$ cat config.mk
export PLATFORM = asap7
export DESIGN_NAME = fetch_queue_unit
export DESIGN_NICKNAME = d
export VERILOG_FILES = /design/src/rtl/fetch_queue_unit.sv
export SDC_FILE = /design/constraint.sdc
export NUM_CORES = 1
export LEC_CHECK = 0
export BUFFER_PORTS_ARGS = -buffer_cell BUFx2_ASAP7_75t_R
export CORE_MARGIN = 2.5
export CORE_UTILIZATION = 27
export CORNER = BC
export CTS_CLUSTER_DIAMETER = 40
export CTS_CLUSTER_SIZE = 14
export DETAILED_ROUTE_END_ITERATION = 10
export GPL_TIMING_DRIVEN = 0
export PLACE_DENSITY = 0.45
export SETUP_SLACK_MARGIN = 2.0
export SLEW_MARGIN = 20
export SYNTH_ARGS = -nofsm -noshare
export SYNTH_HDL_FRONTEND = slang
export SYNTH_SLANG_ARGS = --single-unit
$ cat constraint.sdc
# times in ps, capacitances in fF
create_clock -name clk -period 190 [get_ports clk]
set_input_delay 28.5 -clock clk [delete_from_list [all_inputs] [get_ports clk]]
set_output_delay 28.5 -clock clk [all_outputs]
set_load 3 [all_outputs]
$ cat src/rtl/fetch_queue_unit.sv
// fetch_queue_unit
//   Instruction fetch front end: a PC register issues one-cycle-latency
//   instruction-memory reads into a small in-order queue. It supports
//   redirects (queue flush and PC reload) and a sticky halt.
//
// Ports
//   clk          in   rising-edge clock
//   rst_n        in   asynchronous active-low reset
//   redirect     in   taken jump/branch from a later stage
//   redirect_pc  in   jump target, sampled with redirect
//   halt_in      in   halt decoded; latched until reset
//   imem_req     out  instruction-memory read request
//   imem_addr    out  read address (current pc)
//   imem_rdata   in   read data, one cycle after imem_req
//   out_valid    out  queue head valid
//   out_ready    in   downstream accepts head
//   out_instr    out  head instruction (0 when queue empty)
//   out_pc       out  head PC (0 when queue empty)
//   occupancy    out  number of queued entries
//   halted       out  halt latched and nothing in flight
module fetch_queue_unit #(
    parameter int PC_W     = 5,
    parameter int INSTR_W  = 32,
    parameter int QDEPTH   = 4,
    parameter int RESET_PC = 0
) (
    input  logic                       clk,
    input  logic                       rst_n,
    input  logic                       redirect,
    input  logic [PC_W-1:0]            redirect_pc,
    input  logic                       halt_in,
    output logic                       imem_req,
    output logic [PC_W-1:0]            imem_addr,
    input  logic [INSTR_W-1:0]         imem_rdata,
    output logic                       out_valid,
    input  logic                       out_ready,
    output logic [INSTR_W-1:0]         out_instr,
    output logic [PC_W-1:0]            out_pc,
    output logic [$clog2(QDEPTH):0]    occupancy,
    output logic                       halted
);

    localparam int AW = $clog2(QDEPTH);
    localparam int CW = AW + 1;
    localparam int SW = CW + 1;

    logic [PC_W-1:0]    pc;
    logic [PC_W-1:0]    inflight_pc;
    logic               inflight;
    logic               halt_q;
    logic [AW-1:0]      wr_ptr;
    logic [AW-1:0]      rd_ptr;
    logic [CW-1:0]      count;
    logic [SW-1:0]      pending;
    logic               push;
    logic               pop;

    logic [INSTR_W-1:0] instr_mem [QDEPTH];
    logic [PC_W-1:0]    pc_mem    [QDEPTH];

    always_comb begin
        // Entries queued plus the one response that may still arrive:
        // never request more than the queue can absorb.
        pending   = {1'b0, count} + SW'(inflight);
        // rst_n gates the request so nothing is issued while reset is held.
        imem_req  = rst_n & ~halt_q & ~redirect & (pending < SW'(QDEPTH));
        imem_addr = pc;
        out_valid = (count != '0);
        pop       = out_valid & out_ready;
        // A response landing in the redirect cycle belongs to the old path.
        push      = inflight & ~redirect;
        out_instr = out_valid ? instr_mem[rd_ptr] : '0;
        out_pc    = out_valid ? pc_mem[rd_ptr]    : '0;
        occupancy = count;
        halted    = halt_q & ~inflight;
    end

    always_ff @(posedge clk or negedge rst_n) begin
        if (!rst_n) begin
            pc          <= PC_W'(RESET_PC);
            inflight    <= 1'b0;
            inflight_pc <= '0;
            halt_q      <= 1'b0;
            wr_ptr      <= '0;
            rd_ptr      <= '0;
            count       <= '0;
        end else begin
            inflight <= imem_req;
            if (imem_req) begin
                inflight_pc <= pc;
                pc          <= pc + PC_W'(1);
            end
            if (halt_in) begin
                halt_q <= 1'b1;
            end
            if (redirect) begin
                // Once halted, a redirect only flushes; fetch stays stopped.
                if (!halt_q) begin
                    pc <= redirect_pc;
                end
                wr_ptr <= '0;
                rd_ptr <= '0;
                count  <= '0;
            end else begin
                if (push) begin
                    wr_ptr <= wr_ptr + AW'(1);
                end
                if (pop) begin
                    rd_ptr <= rd_ptr + AW'(1);
                end
                if (push && !pop) begin
                    count <= count + CW'(1);
                end else if (pop && !push) begin
                    count <= count - CW'(1);
                end
            end
        end
    end

    // Queue storage needs no reset: out_instr/out_pc are masked while empty.
    always_ff @(posedge clk) begin
        if (push) begin
            instr_mem[wr_ptr] <= imem_rdata;
            pc_mem[wr_ptr]    <= inflight_pc;
        end
    end

endmodule

After elaboration in Yosys (flattened, before gate mapping) --
Memories as Yosys holds them, arrays and structs flattened. Index checks and enable logic that the tools add are counted.
Storage, ports and cells: memories kept 2, logic and storage cells 47, RAM bits 148, bits in registers 19, input bits 42
Cells by class: magnitude comparators 1, add/subtract/negate cells 6, bitwise gates (word level) 9, multiplexer cells 14, reductions and logical operators 8
Memory list:
- instr_mem | words 4, width 32, read ports 1, clocked after Yosys merged registers in 0, write ports 1, line 58 | logic [INSTR_W-1:0] instr_mem [QDEPTH];
- pc_mem | words 4, width 5, read ports 1, clocked after Yosys merged registers in 0, write ports 1, line 59 | logic [PC_W-1:0] pc_mem [QDEPTH];
Operator list (number):
- 32-bit 2-to-1 mux | 1
- 5-bit 2-to-1 mux | 4
- 3-bit 2-to-1 mux | 3
- 2-bit 2-to-1 mux | 4
- 1-bit bitwise AND | 6
- 3-bit nonzero test | 2
- 5-bit by 1-bit adder with 5-bit output (second input constant) | 1
- 2-bit by 1-bit adder with 2-bit output (second input constant) | 2
- 3-bit by 1-bit adder with 4-bit output | 1
- 4-bit by 3-bit < comparator with 1-bit output (second input constant) | 1
- 2-bit nonzero test | 2
- 3-bit by 1-bit adder with 3-bit output (second input constant) | 1
- 1-bit NOT | 3
- 3-bit by 1-bit subtractor with 3-bit output (second input constant) | 1
- 1-bit logical AND | 2
- 1-bit logical NOT | 2
- 1-bit 2-to-1 mux | 2

Longest topological paths before layout --
Gate-level depths: netlist of run 1.
depth in word-level cells 7, mapped depth 9

Least setup slack after synthesis of run 1 --
OpenSTA, ideal clock, no wires.
path kind register -> register, from register count[2] (netlist: occupancy[2]), to register count[2] (netlist: occupancy[2]), cell stages (with the launch flop) 10, required time 174.8 ps, data arrival time 209.0 ps, setup time 15.2 ps, path slack -34.2 ps, clock period less this slack 224.2 ps, cell sequence DFFASRHQNx1 -> AND3x1 -> INVx1 -> NAND2x1 -> NAND2x1 -> FAx1 -> INVx1 -> OA211x2 -> OR3x1 -> AOI21x1
On the way: word-level cells in the longest chain between the ends 6, elaborated cells on any way between the ends 11, classes of those cells add/sub: 2; mux: 3; bitwise: 1; reduce/logical: 5
RTL lines:
- from (decl) | line 53 | logic [CW-1:0] count;
- from (signal assigned) | line 112 | count <= count + CW'(1);
- from (signal assigned) | line 114 | count <= count - CW'(1);
- parallel branches: the longest is 6 deep, another holds 3-bit by 1-bit subtractor with 3-bit output
Several ways; the timed one is not identified. The select of a mux whose other input is x is not followed. A chain may end at the register's enable or synchronous reset.

Worst setup path in the final report of run 1 --
from register rd_ptr[0], to output port out_instr[26]
On the way: word-level cells in the longest chain between the ends 2
RTL lines:
- from (decl) | line 52 | logic [AW-1:0] rd_ptr;
- from (signal assigned) | line 109 | rd_ptr <= rd_ptr + AW'(1);
- memory read 4 x 32 bit
- 32-bit 2-to-1 mux | line 72 | out_instr = out_valid ? instr_mem[rd_ptr] : '0;
- to (decl) | line 37 | output logic [INSTR_W-1:0] out_instr,
No other way between the ends.

==> results.tsv, run 1 <==
stage	metric	value	unit
yosys	largest cells by area after synthesis	DFFHQNx1 (37%), OA211x2 (7.6%), NAND2x1 (7.5%)	
sta	clk_skew	5.32	ps
yosys	ys async rst share	0.114	
status	failing checks	setup timing	
worst_setup_path	max incr delay on CP	43	ps
global_route	GRT busiest layer	M2	
yosys	Main synth FF type	DFFHQNx1	
detailed_routing	DRC Markers	0	
worst_setup_path	CP arrival	228	ps
status	outcome	complete, but fails checks	
sta	RSZ-0062 raised after global routing	yes	
detailed_routing	aggregate routed wire length	3320	um
sta	min cycle time layout	256	ps
cts	H-Tree Depth	4	
layout	share of post-route cells with drive strength above 1	0.559	
worst_setup_path	data required time of the worst path	162	ps
detailed_routing	drt initial violations	175	
detailed_routing	drt first pass iters	4	
yosys	post-synthesis simple-gate area fraction	0.203	
sta	final setup fails	168	
worst_hold_path	HP Class	in -> reg	
layout	FF+latch area	50.4	um2
power	power per cell area	35700	nW/um2
floorplanning	die area	660	um2
layout	fillcell total	2076	
cts	clk buf depth	2	
detailed_routing	routed vias/inst	6.41	
sta	relative slew slack	0.786	
floorplanning	Die Width	25.7	um
yosys	sequential share of the synthesized area	0.435	
placement	port buffer count	89	
sta	fin. max-slew vios	0	
floorplanning	io pins	90	
yosys	largest family of logic cells by synthesized area	compound AO/OA/AOI/OAI gates	
cts	# clock sinks	167	
floorplanning	Std-Cell Rows	75	
yosys	complex-gate fraction of the synthesized area	0.252	
power	peak supply drop	0.0152	V
worst_setup_path	crit-path max FO	10	
global_route	overflow left after global routing	0	
yosys	Post-Syn Area per Cell	0.130	um2
global_route	grt M4 use	0.0215	
cts	Root Buffer	BUFx4	
cts	Inserted Clock Buffers	17	
yosys	Yosys top cell by area	DFFHQNx1	
yosys	top cells by count, synth	DFFHQNx1 (148), NAND2x1 (99), AO21x1 (97), INVx1 (96), OA211x2 (75)	
sta	Highest Clock Rate	3900	MHz
worst_setup_path	critical-path cell list	BUFx6f -> BUFx12f -> BUFx12f -> NAND2x1 -> OA211x2 -> OA21x2 -> BUFx6f	
layout	Multi-input gate area	58.5	um2
global_route	pin count of the biggest net entering global routing	20	
yosys	most frequent cell after synthesis	DFFHQNx1	
layout	Nets	1247	
yosys	XOR/XNOR Fraction of Synth Area	0.00845	
floorplanning	initial core utilization	0.277	
detailed_routing	via count	8769	
cts	clock latency on the worst-skew pair	66	ps
worst_setup_path	critical path endpoint category	output port	
sta	slack of the critical path	-66.2	ps
sta	Slew @ Worst Pin	68.4	ps
sta	Hold Fails Final Rpt	0	
worst_setup_path	crit path max-delay cell type	DFFASRHQNx1	
cts	CTS tree	done	
detailed_routing	routed len/inst	2.43	um
yosys	Mapped Area	116	um2
run	max_cap viols	0	
cts	Clock transition at path regs	14	ps
floorplanning	area of the core	418	um2
sta	hold_ws	3.11	ps
layout	Inserted Diodes	0	
yosys	Syn. warnings	1	
placement	final HPWL from detailed placement	2090	um
yosys	adder-cell share of the synthesized area	0.00176	
yosys	Yosys top cell area share	0.373	
worst_setup_path	crit path kind	reg -> out	
worst_setup_path	Critical path origin	rd_ptr[0]	
detailed_routing	ANT nets after route	0	
yosys	Yosys cell types	38	
worst_setup_path	CP Launch Type	register	
yosys	#FFs+latches synth	167	
global_route	global-route usage over all layers	0.0564	
placement	Setup WS pre-CTS	-30.3	ps
worst_hold_path	Hold Path Origin	imem_rdata[0]	
sta	period utilisation layout	1.35	
layout	final core utilization	0.392	
layout	synth-to-layout area growth	41.7	%
placement	Final Wtd Congestion	0.530	
global_route	vias in the first global route	7710	
global_route	GRT M2 Usage	0.129	
global_route	global-route wire length before repair	4590	um
power	Total Power	5.85	mW
power	Leak	130	nW
yosys	Mapped Cells	893	
floorplanning	Die Y	25.7	um
global_route	M3 usage	0.109	
worst_setup_path	Reg2Reg Launch Point	occupancy[1]	
[sequential cells by signal, indices dropped and copies added (netlist names)]
register     count
inflight_pc      5
inflight         1
wr_ptr           2
pc_mem          20
rd_ptr           2
halt_q           1
imem_addr        5
occupancy        3
instr_mem      128
[cell families after synthesis]
logic type	count (synthesis)
adder cells (fa/ha/maj)	1
XOR/XNOR	6
other	1
AND/OR/NAND/NOR	264
buffers and inverters	170
AO/OA/AOI/OAI	284
flip-flops	167
[critical path, delay by kind of cell (launching register included)]
family	cells	cell delay (ps)
AND/OR/NAND/NOR	1	7
buffers and inverters	4	63
AO/OA/AOI/OAI	2	45
flip-flops	1	43
[cell type report]
class | count | area share
clock inverter | 5 | 0.00703
inverter | 100 | 0.0285
tie | 19 | 0.00507
tap | 150 | 0.0267
multi-input combinational | 555 | 0.357
buffer | 70 | 0.0687
clock buffer | 27 | 0.0400
sequential | 167 | 0.307
timing repair buffer | 274 | 0.160
[placed cells by master, fill, tap and decap left out, types with 2 or more instances in the layout]
master and count:
AO21x1 97, AND2x4 33, INVx4 2, OAI21x1 3, INVx1 92, OA21x2 65, AOI21x1 6, BUFx2 177
NOR2x1 42, DFFHQNx1 148, BUFx10 16, BUFx6f 82, AO32x1 2, NAND2x2 14, INVx2 2, AND2x2 36
AO21x2 33, OR5x1 2, AND3x1 7, OA211x2 75, BUFx24 5, BUFx12 4, INVx5 2, XNOR2x2 4
OR3x1 9, INVx3 3, OR2x2 2, DFFASRHQNx1 19, CKINVDCx5p33 3, AND3x4 3, TIEHIx1 19, NOR2x2 25
AO31x2 2, BUFx12f 28, BUFx3 50, NAND2x1 85, BUFx4f 8
[where the power goes]
part / leakage (nW) / internal (mW) / switching, mW
clock network: 6.88 / 1.02 / 0.579
logic: 98.1 / 1.58 / 1.24
registers: 24.5 / 1.38 / 0.0608
[timing repair]
action	CTS	global route
setup endpoints to repair	51	163
gates resized for setup	145	186
gates cloned	2	19
hold buffers	98	12
setup buffers	18	38
hold endpoints to repair	160	18
pin swaps	7	52
[routing by layer]
layer,share of wire,wire [um]
M2,0.43,1430
M3,0.48,1610
M4,0.060,198
M5,0.023,77
M6,0,0
M7,0,0
[stage by stage]
stage,setup TNS [ps],instances,cell area (um2)
finish,-3299,1367,164
global route,-4385,1367,164
CTS,-2569,1300,149
detailed placement,-781,1150,128
global placement,-789,1150,128
floorplan,-18.0,911,117
[path summary, 6_finish.rpt]
path / endpoint / slack [ps] / cells after the start
max: out_instr[26] / -66 / 7
min: instr_mem[3][0] / 3 / 4
max reg2reg: occupancy[2] / -20 / 10
min reg2reg: instr_mem[1][11] / 44 / 2
max in group asynchronous: rd_ptr[1] / 161 / 4
min in group asynchronous: halt_q / 5 / 4
Power figures use the tool's default switching activity.
==> run 2, diff against run 1 <==
CORE_ASPECT_RATIO = 0.5   (was not set)
clock period = 220 ps   (was 190 ps; I/O delays follow)
==> results.tsv, run 2 (synthesis gave the netlist of run 1 again) <==
stage	metric	value	unit
layout	share of post-route cells with drive strength above 1	0.479	
worst_setup_path	critical-path cell list	BUFx6f -> BUFx6f -> BUFx12f -> NAND2x1 -> OA211x2 -> OA21x2 -> BUFx6f	
sta	final setup fails	39	
status	failing checks	setup timing	
placement	port buffer count	89	
floorplanning	die area	673	um2
sta	Hold Fails Final Rpt	0	
sta	Highest Clock Rate	3890	MHz
layout	most frequent cells in the layout	DFFHQNx1 (148), BUFx2 (128), AO21x1 (97)	
global_route	pin count of the biggest net entering global routing	20	
detailed_routing	aggregate routed wire length	3000	um
placement	final HPWL from detailed placement	2120	um
sta	RSZ-0062 raised after global routing	yes	
placement	Post-Place Cell Area	127	um2
global_route	vias in the first global route	7813	
power	power per cell area	35800	nW/um2
detailed_routing	drt initial violations	148	
cts	CTS tree	done	
power	Leak	106	nW
status	outcome	complete, but fails checks	
layout	Final Cell Area	146	um2
floorplanning	Die Width	34.3	um
run	max_cap viols	0	
detailed_routing	Highest Signal Layer	M5	
worst_setup_path	critical path endpoint category	output port	
worst_setup_path	max incr delay on CP	42	ps
sta	Setup TNS	-1286	ps
power	peak supply drop	0.00939	V
worst_setup_path	worst path bufs/invs	4	
floorplanning	io pins	90	
cts	clock latency on the worst-skew pair	62	ps
floorplanning	area of the core	418	um2
layout	synth-to-layout area growth	26.1	%
cts	H-Tree Depth	4	
sta	Slew @ Worst Pin	63.9	ps
global_route	global-route usage over all layers	0.0532	
cts	Inserted Clock Buffers	17	
layout	max FFs per register	128	
cts	# clock sinks	167	
global_route	global-route wire length before repair	4450	um
floorplanning	initial core utilization	0.277	
global_route	overflow left after global routing	0	
sta	clk_skew	7.11	ps
layout	Nets	1134	
detailed_routing	ANT nets after route	0	
detailed_routing	M2 WL	1310	um
worst_setup_path	crit path kind	reg -> out	
worst_setup_path	most common cell type on the critical path	BUFx6f	
sta	min cycle time layout	257	ps
sta	fin. max-slew vios	0	
sta	hold_ws	1.64	ps
worst_setup_path	crit path max-delay cell type	DFFASRHQNx1	
layout	top flop regs	instr_mem x128, pc_mem x20	
worst_hold_path	HP Class	in -> reg	
worst_setup_path	CP arrival	224	ps
detailed_routing	M4 routed WL	131	um
sta	relative slew slack	0.800	
floorplanning	Std-Cell Rows	53	
layout	commonest non-fill, non-tap cell in the layout	DFFHQNx1	
detailed_routing	DR WL M3	1430	um
layout	Inserted Diodes	0	
worst_setup_path	CP Launch Type	register	
floorplanning	Die Y	19.6	um
detailed_routing	routed len/inst	2.43	um
worst_setup_path	CP top delay family	buffers and inverters	
detailed_routing	DRC Markers	0	
cts	Root Buffer	BUFx8	
layout	fillcell total	2031	
cts	Clock transition at path regs	12	ps
detailed_routing	routed vias/inst	6.74	
layout	Largest Register	instr_mem	
placement	Final Wtd Congestion	0.526	
sta	period utilisation layout	1.17	
detailed_routing	via count	8336	
detailed_routing	drt first pass iters	4	
cts	clk buf depth	2	
worst_setup_path	crit-path max FO	8	
layout	final core utilization	0.349	
sta	slack of the critical path	-37.3	ps
worst_setup_path	data required time of the worst path	187	ps
## run 2: cell types whose count changed in the layout (fill, tap and decap cells not counted), sizes merged
cell     delta
INV         +3
CKINVDC     -3
BUF       -113
## run 2: worst paths after layout
| kind | start | endpoint | slack [ps] | cells past startpoint |
|---|---|---|---|---|
| min in group asynchronous | rst_n | occupancy[0] | 7 | 3 |
| setup / recovery | rd_ptr[0] | out_instr[17] | -37 | 7 |
| hold / removal | imem_rdata[9] | instr_mem[2][9] | 2 | 3 |
| max in group asynchronous | rst_n | inflight_pc[2] | 193 | 3 |
| hold reg to reg | instr_mem[3][6] | instr_mem[3][6] | 45 | 2 |
| setup reg to reg | occupancy[1] | occupancy[2] | 9 | 10 |
## run 2: metal layers
metal / vias to the layer above / track usage
M1: 3293 / -
M2: 4631 / 0.120
M3: 313 / 0.107
M4: 99 / 0.0139
M5: 0 / 0.0170
M6: 0 / 0
M7: - / 0
## run 2: metrics by stage
stage / power, mW / instances / setup slack, ps
6_report: 5.22 / 1237 / -37.3
5_1_grt: 5.37 / 1237 / -44.6
4_1_cts: 5.20 / 1230 / -41.9
3_5_place_dp: 3.07 / 1133 / -12.7
3_3_place_gp: 3.06 / 1133 / -13.0
2_1_floorplan: 2.55 / 911 / 2.12
## run 2: cell type report
cell class                      count  area [um2]  share of cell area
Multi-Input combinational cell    555        54.1               0.371
Tap cell                          133        3.88              0.0266
Inverter                          100        4.55              0.0312
Clock buffer                       27        7.89              0.0541
Clock inverter                      5       0.437             0.00300
Sequential cell                   167        50.4               0.345
Timing Repair Buffer              161        14.7               0.101
Tie cell                           19       0.831             0.00570
Buffer                             70        9.08              0.0623
## run 2: power by group
group | leakage [nW] | internal (mW) | switching [mW]
Combinational | 73.6 | 1.35 | 1.05
Sequential | 24.5 | 1.20 | 0.0520
Clock | 8.25 | 1.05 | 0.522
## run 2: tightest hold or removal path: stages
cell and delay (ps):
BUFx2 10, BUFx2 15, AO21x1 15
## run 2: repair_timing
action,CTS,global route
pin swaps,17,5
endpoints found under the setup margin,40,40
gates resized for setup,126,15
endpoints found under the hold margin,105,1
setup buffers,10,4
hold buffers,51,1
cloned,4,2
==> run 3, diff against run 2 <==
SETUP_SLACK_MARGIN = not set   (was 2.0)
==> results.tsv, run 3 (synthesis gave the netlist of run 1 again) <==
stage	metric	value	unit
cts	CTS tree	done	
cts	clk buf depth	2	
layout	most frequent cells in the layout	DFFHQNx1 (148), BUFx2 (131), AO21x1 (97)	
status	outcome	complete, but fails checks	
sta	Slew @ Worst Pin	72.7	ps
cts	Inserted Clock Buffers	17	
cts	H-Tree Depth	4	
detailed_routing	routed vias/inst	6.74	
floorplanning	io pins	90	
cts	Root Buffer	BUFx8	
floorplanning	Die Y	19.6	um
worst_setup_path	setup slack, reg-to-reg	11	ps
detailed_routing	routed len/inst	2.45	um
layout	Post-Layout Cell Count	1235	
placement	placed insts	1133	
placement	Post-Place Cell Area	127	um2
detailed_routing	DRC Markers	0	
worst_hold_path	HP Class	in -> reg	
sta	Highest Clock Rate	3900	MHz
run	max_cap viols	0	
sta	period utilisation layout	1.17	
global_route	global-route wire length before repair	4460	um
global_route	vias in the first global route	7699	
sta	RSZ-0062 raised after global routing	yes	
worst_setup_path	critical path endpoint category	output port	
floorplanning	Die Width	34.3	um
layout	final core utilization	0.346	
layout	max FFs per register	128	
layout	top flop regs	instr_mem x128, pc_mem x20	
sta	fin. max-slew vios	0	
detailed_routing	drt first pass iters	4	
power	peak supply drop	0.00850	V
worst_setup_path	CP Launch Type	register	
layout	Final Cell Area	145	um2
floorplanning	die area	673	um2
sta	Hold Fails Final Rpt	0	
status	failing checks	setup timing	
cts	Clock transition at path regs	11	ps
sta	relative slew slack	0.773	
placement	final HPWL from detailed placement	2100	um
detailed_routing	ANT nets after route	0	
floorplanning	initial core utilization	0.277	
sta	Setup TNS	-1260	ps
sta	clk_skew	4.33	ps
layout	fillcell total	2052	
global_route	overflow left after global routing	0	
worst_setup_path	CP arrival	224	ps
sta	slack of the critical path	-36.7	ps
placement	port buffer count	89	
detailed_routing	drt initial violations	163	
floorplanning	area of the core	418	um2
detailed_routing	via count	8328	
floorplanning	Std-Cell Rows	53	
power	power per cell area	34500	nW/um2
cts	clock latency on the worst-skew pair	60	ps
layout	Inserted Diodes	0	
layout	Nets	1132	
worst_setup_path	crit-path max FO	8	
cts	# clock sinks	167	
detailed_routing	aggregate routed wire length	3030	um
layout	share of post-route cells with drive strength above 1	0.478	
power	Leak	105	nW
layout	commonest non-fill, non-tap cell in the layout	DFFHQNx1	
layout	synth-to-layout area growth	25.1	%
power	Total Power	4.99	mW
worst_setup_path	data required time of the worst path	187	ps
global_route	pin count of the biggest net entering global routing	20	
sta	min cycle time layout	257	ps
placement	Final Wtd Congestion	0.527	
worst_setup_path	crit path kind	reg -> out	
global_route	global-route usage over all layers	0.0534	
layout	Largest Register	instr_mem	
sta	final setup fails	39	
==> run 3: changes by cell type in the layout (fill, tap and decap cells not counted), sizes merged <==
cell	previous run	this run
INV	105	108
BUF	258	253
==> run 3: what timing repair did <==
action                                  CTS  global route
cloned                                    4             3
hold buffers                             50             2
setup buffers                            11             0
resized for setup                       103            32
pin swaps                                 8             4
endpoints found under the hold margin   112             2
endpoints found under the setup margin   40            40
==> run 3: worst max-delay path, cell delays in order (launching register included) <==
cell,delay (ps)
DFFASRHQNx1,42
BUFx6f,19
BUFx6f,19
BUFx12f,14
NAND2x1,6
OA211x2,25
OA21x2,19
BUFx6f,14
==> run 3: stage by stage <==
step | hold slack, ps | worst slack (ps)
2_1_floorplan | 16.1 | 0.326
3_3_place_gp | 44.1 | -15.5
3_5_place_dp | 44.3 | -16.7
4_1_cts | 0.0163 | -40.7
5_1_grt | 0.816 | -46.6
6_report | 2.59 | -36.7
==> run 3: layout make-up <==
type	instances	area, um2	share of cell area
plain buffers	70	9.40	0.0650
clock buffers	24	6.56	0.0454
clock inverters	8	0.685	0.00474
inverters	100	4.55	0.0314
multi-input cells	555	54.1	0.374
flip-flops and latches	167	50.4	0.348
well taps	133	3.88	0.0268
tie cells	19	0.831	0.00575
repair buffers	159	14.2	0.0985
==> run 3: power breakdown <==
part           total [mW]  switching, mW  internal, mW
Sequential           1.25         0.0522          1.19
Combinational        2.35           1.04          1.31
Clock                1.39          0.528         0.859
Total                4.99           1.62          3.36
==> run 3: final timing paths <==
check                                 from          endpoint  depth (start not counted)
hold / removal              imem_rdata[11]  instr_mem[2][11]                          3
hold reg to reg            instr_mem[1][7]   instr_mem[1][7]                          2
setup / recovery                 rd_ptr[0]     out_instr[13]                          7
min in group asynchronous            rst_n      occupancy[1]                          3
setup reg to reg              occupancy[1]      occupancy[2]                          9
max in group asynchronous            rst_n         rd_ptr[0]                          3
==> run 3: layer usage <==
metal | routed length [um] | vias up | global-route usage
M1 | - | 3289 | -
M2 | 1310 | 4639 | 0.122
M3 | 1430 | 302 | 0.106
M4 | 148 | 98 | 0.0140
M5 | 133 | 0 | 0.0172
M6 | 0 | 0 | 0
M7 | 0 | - | 0
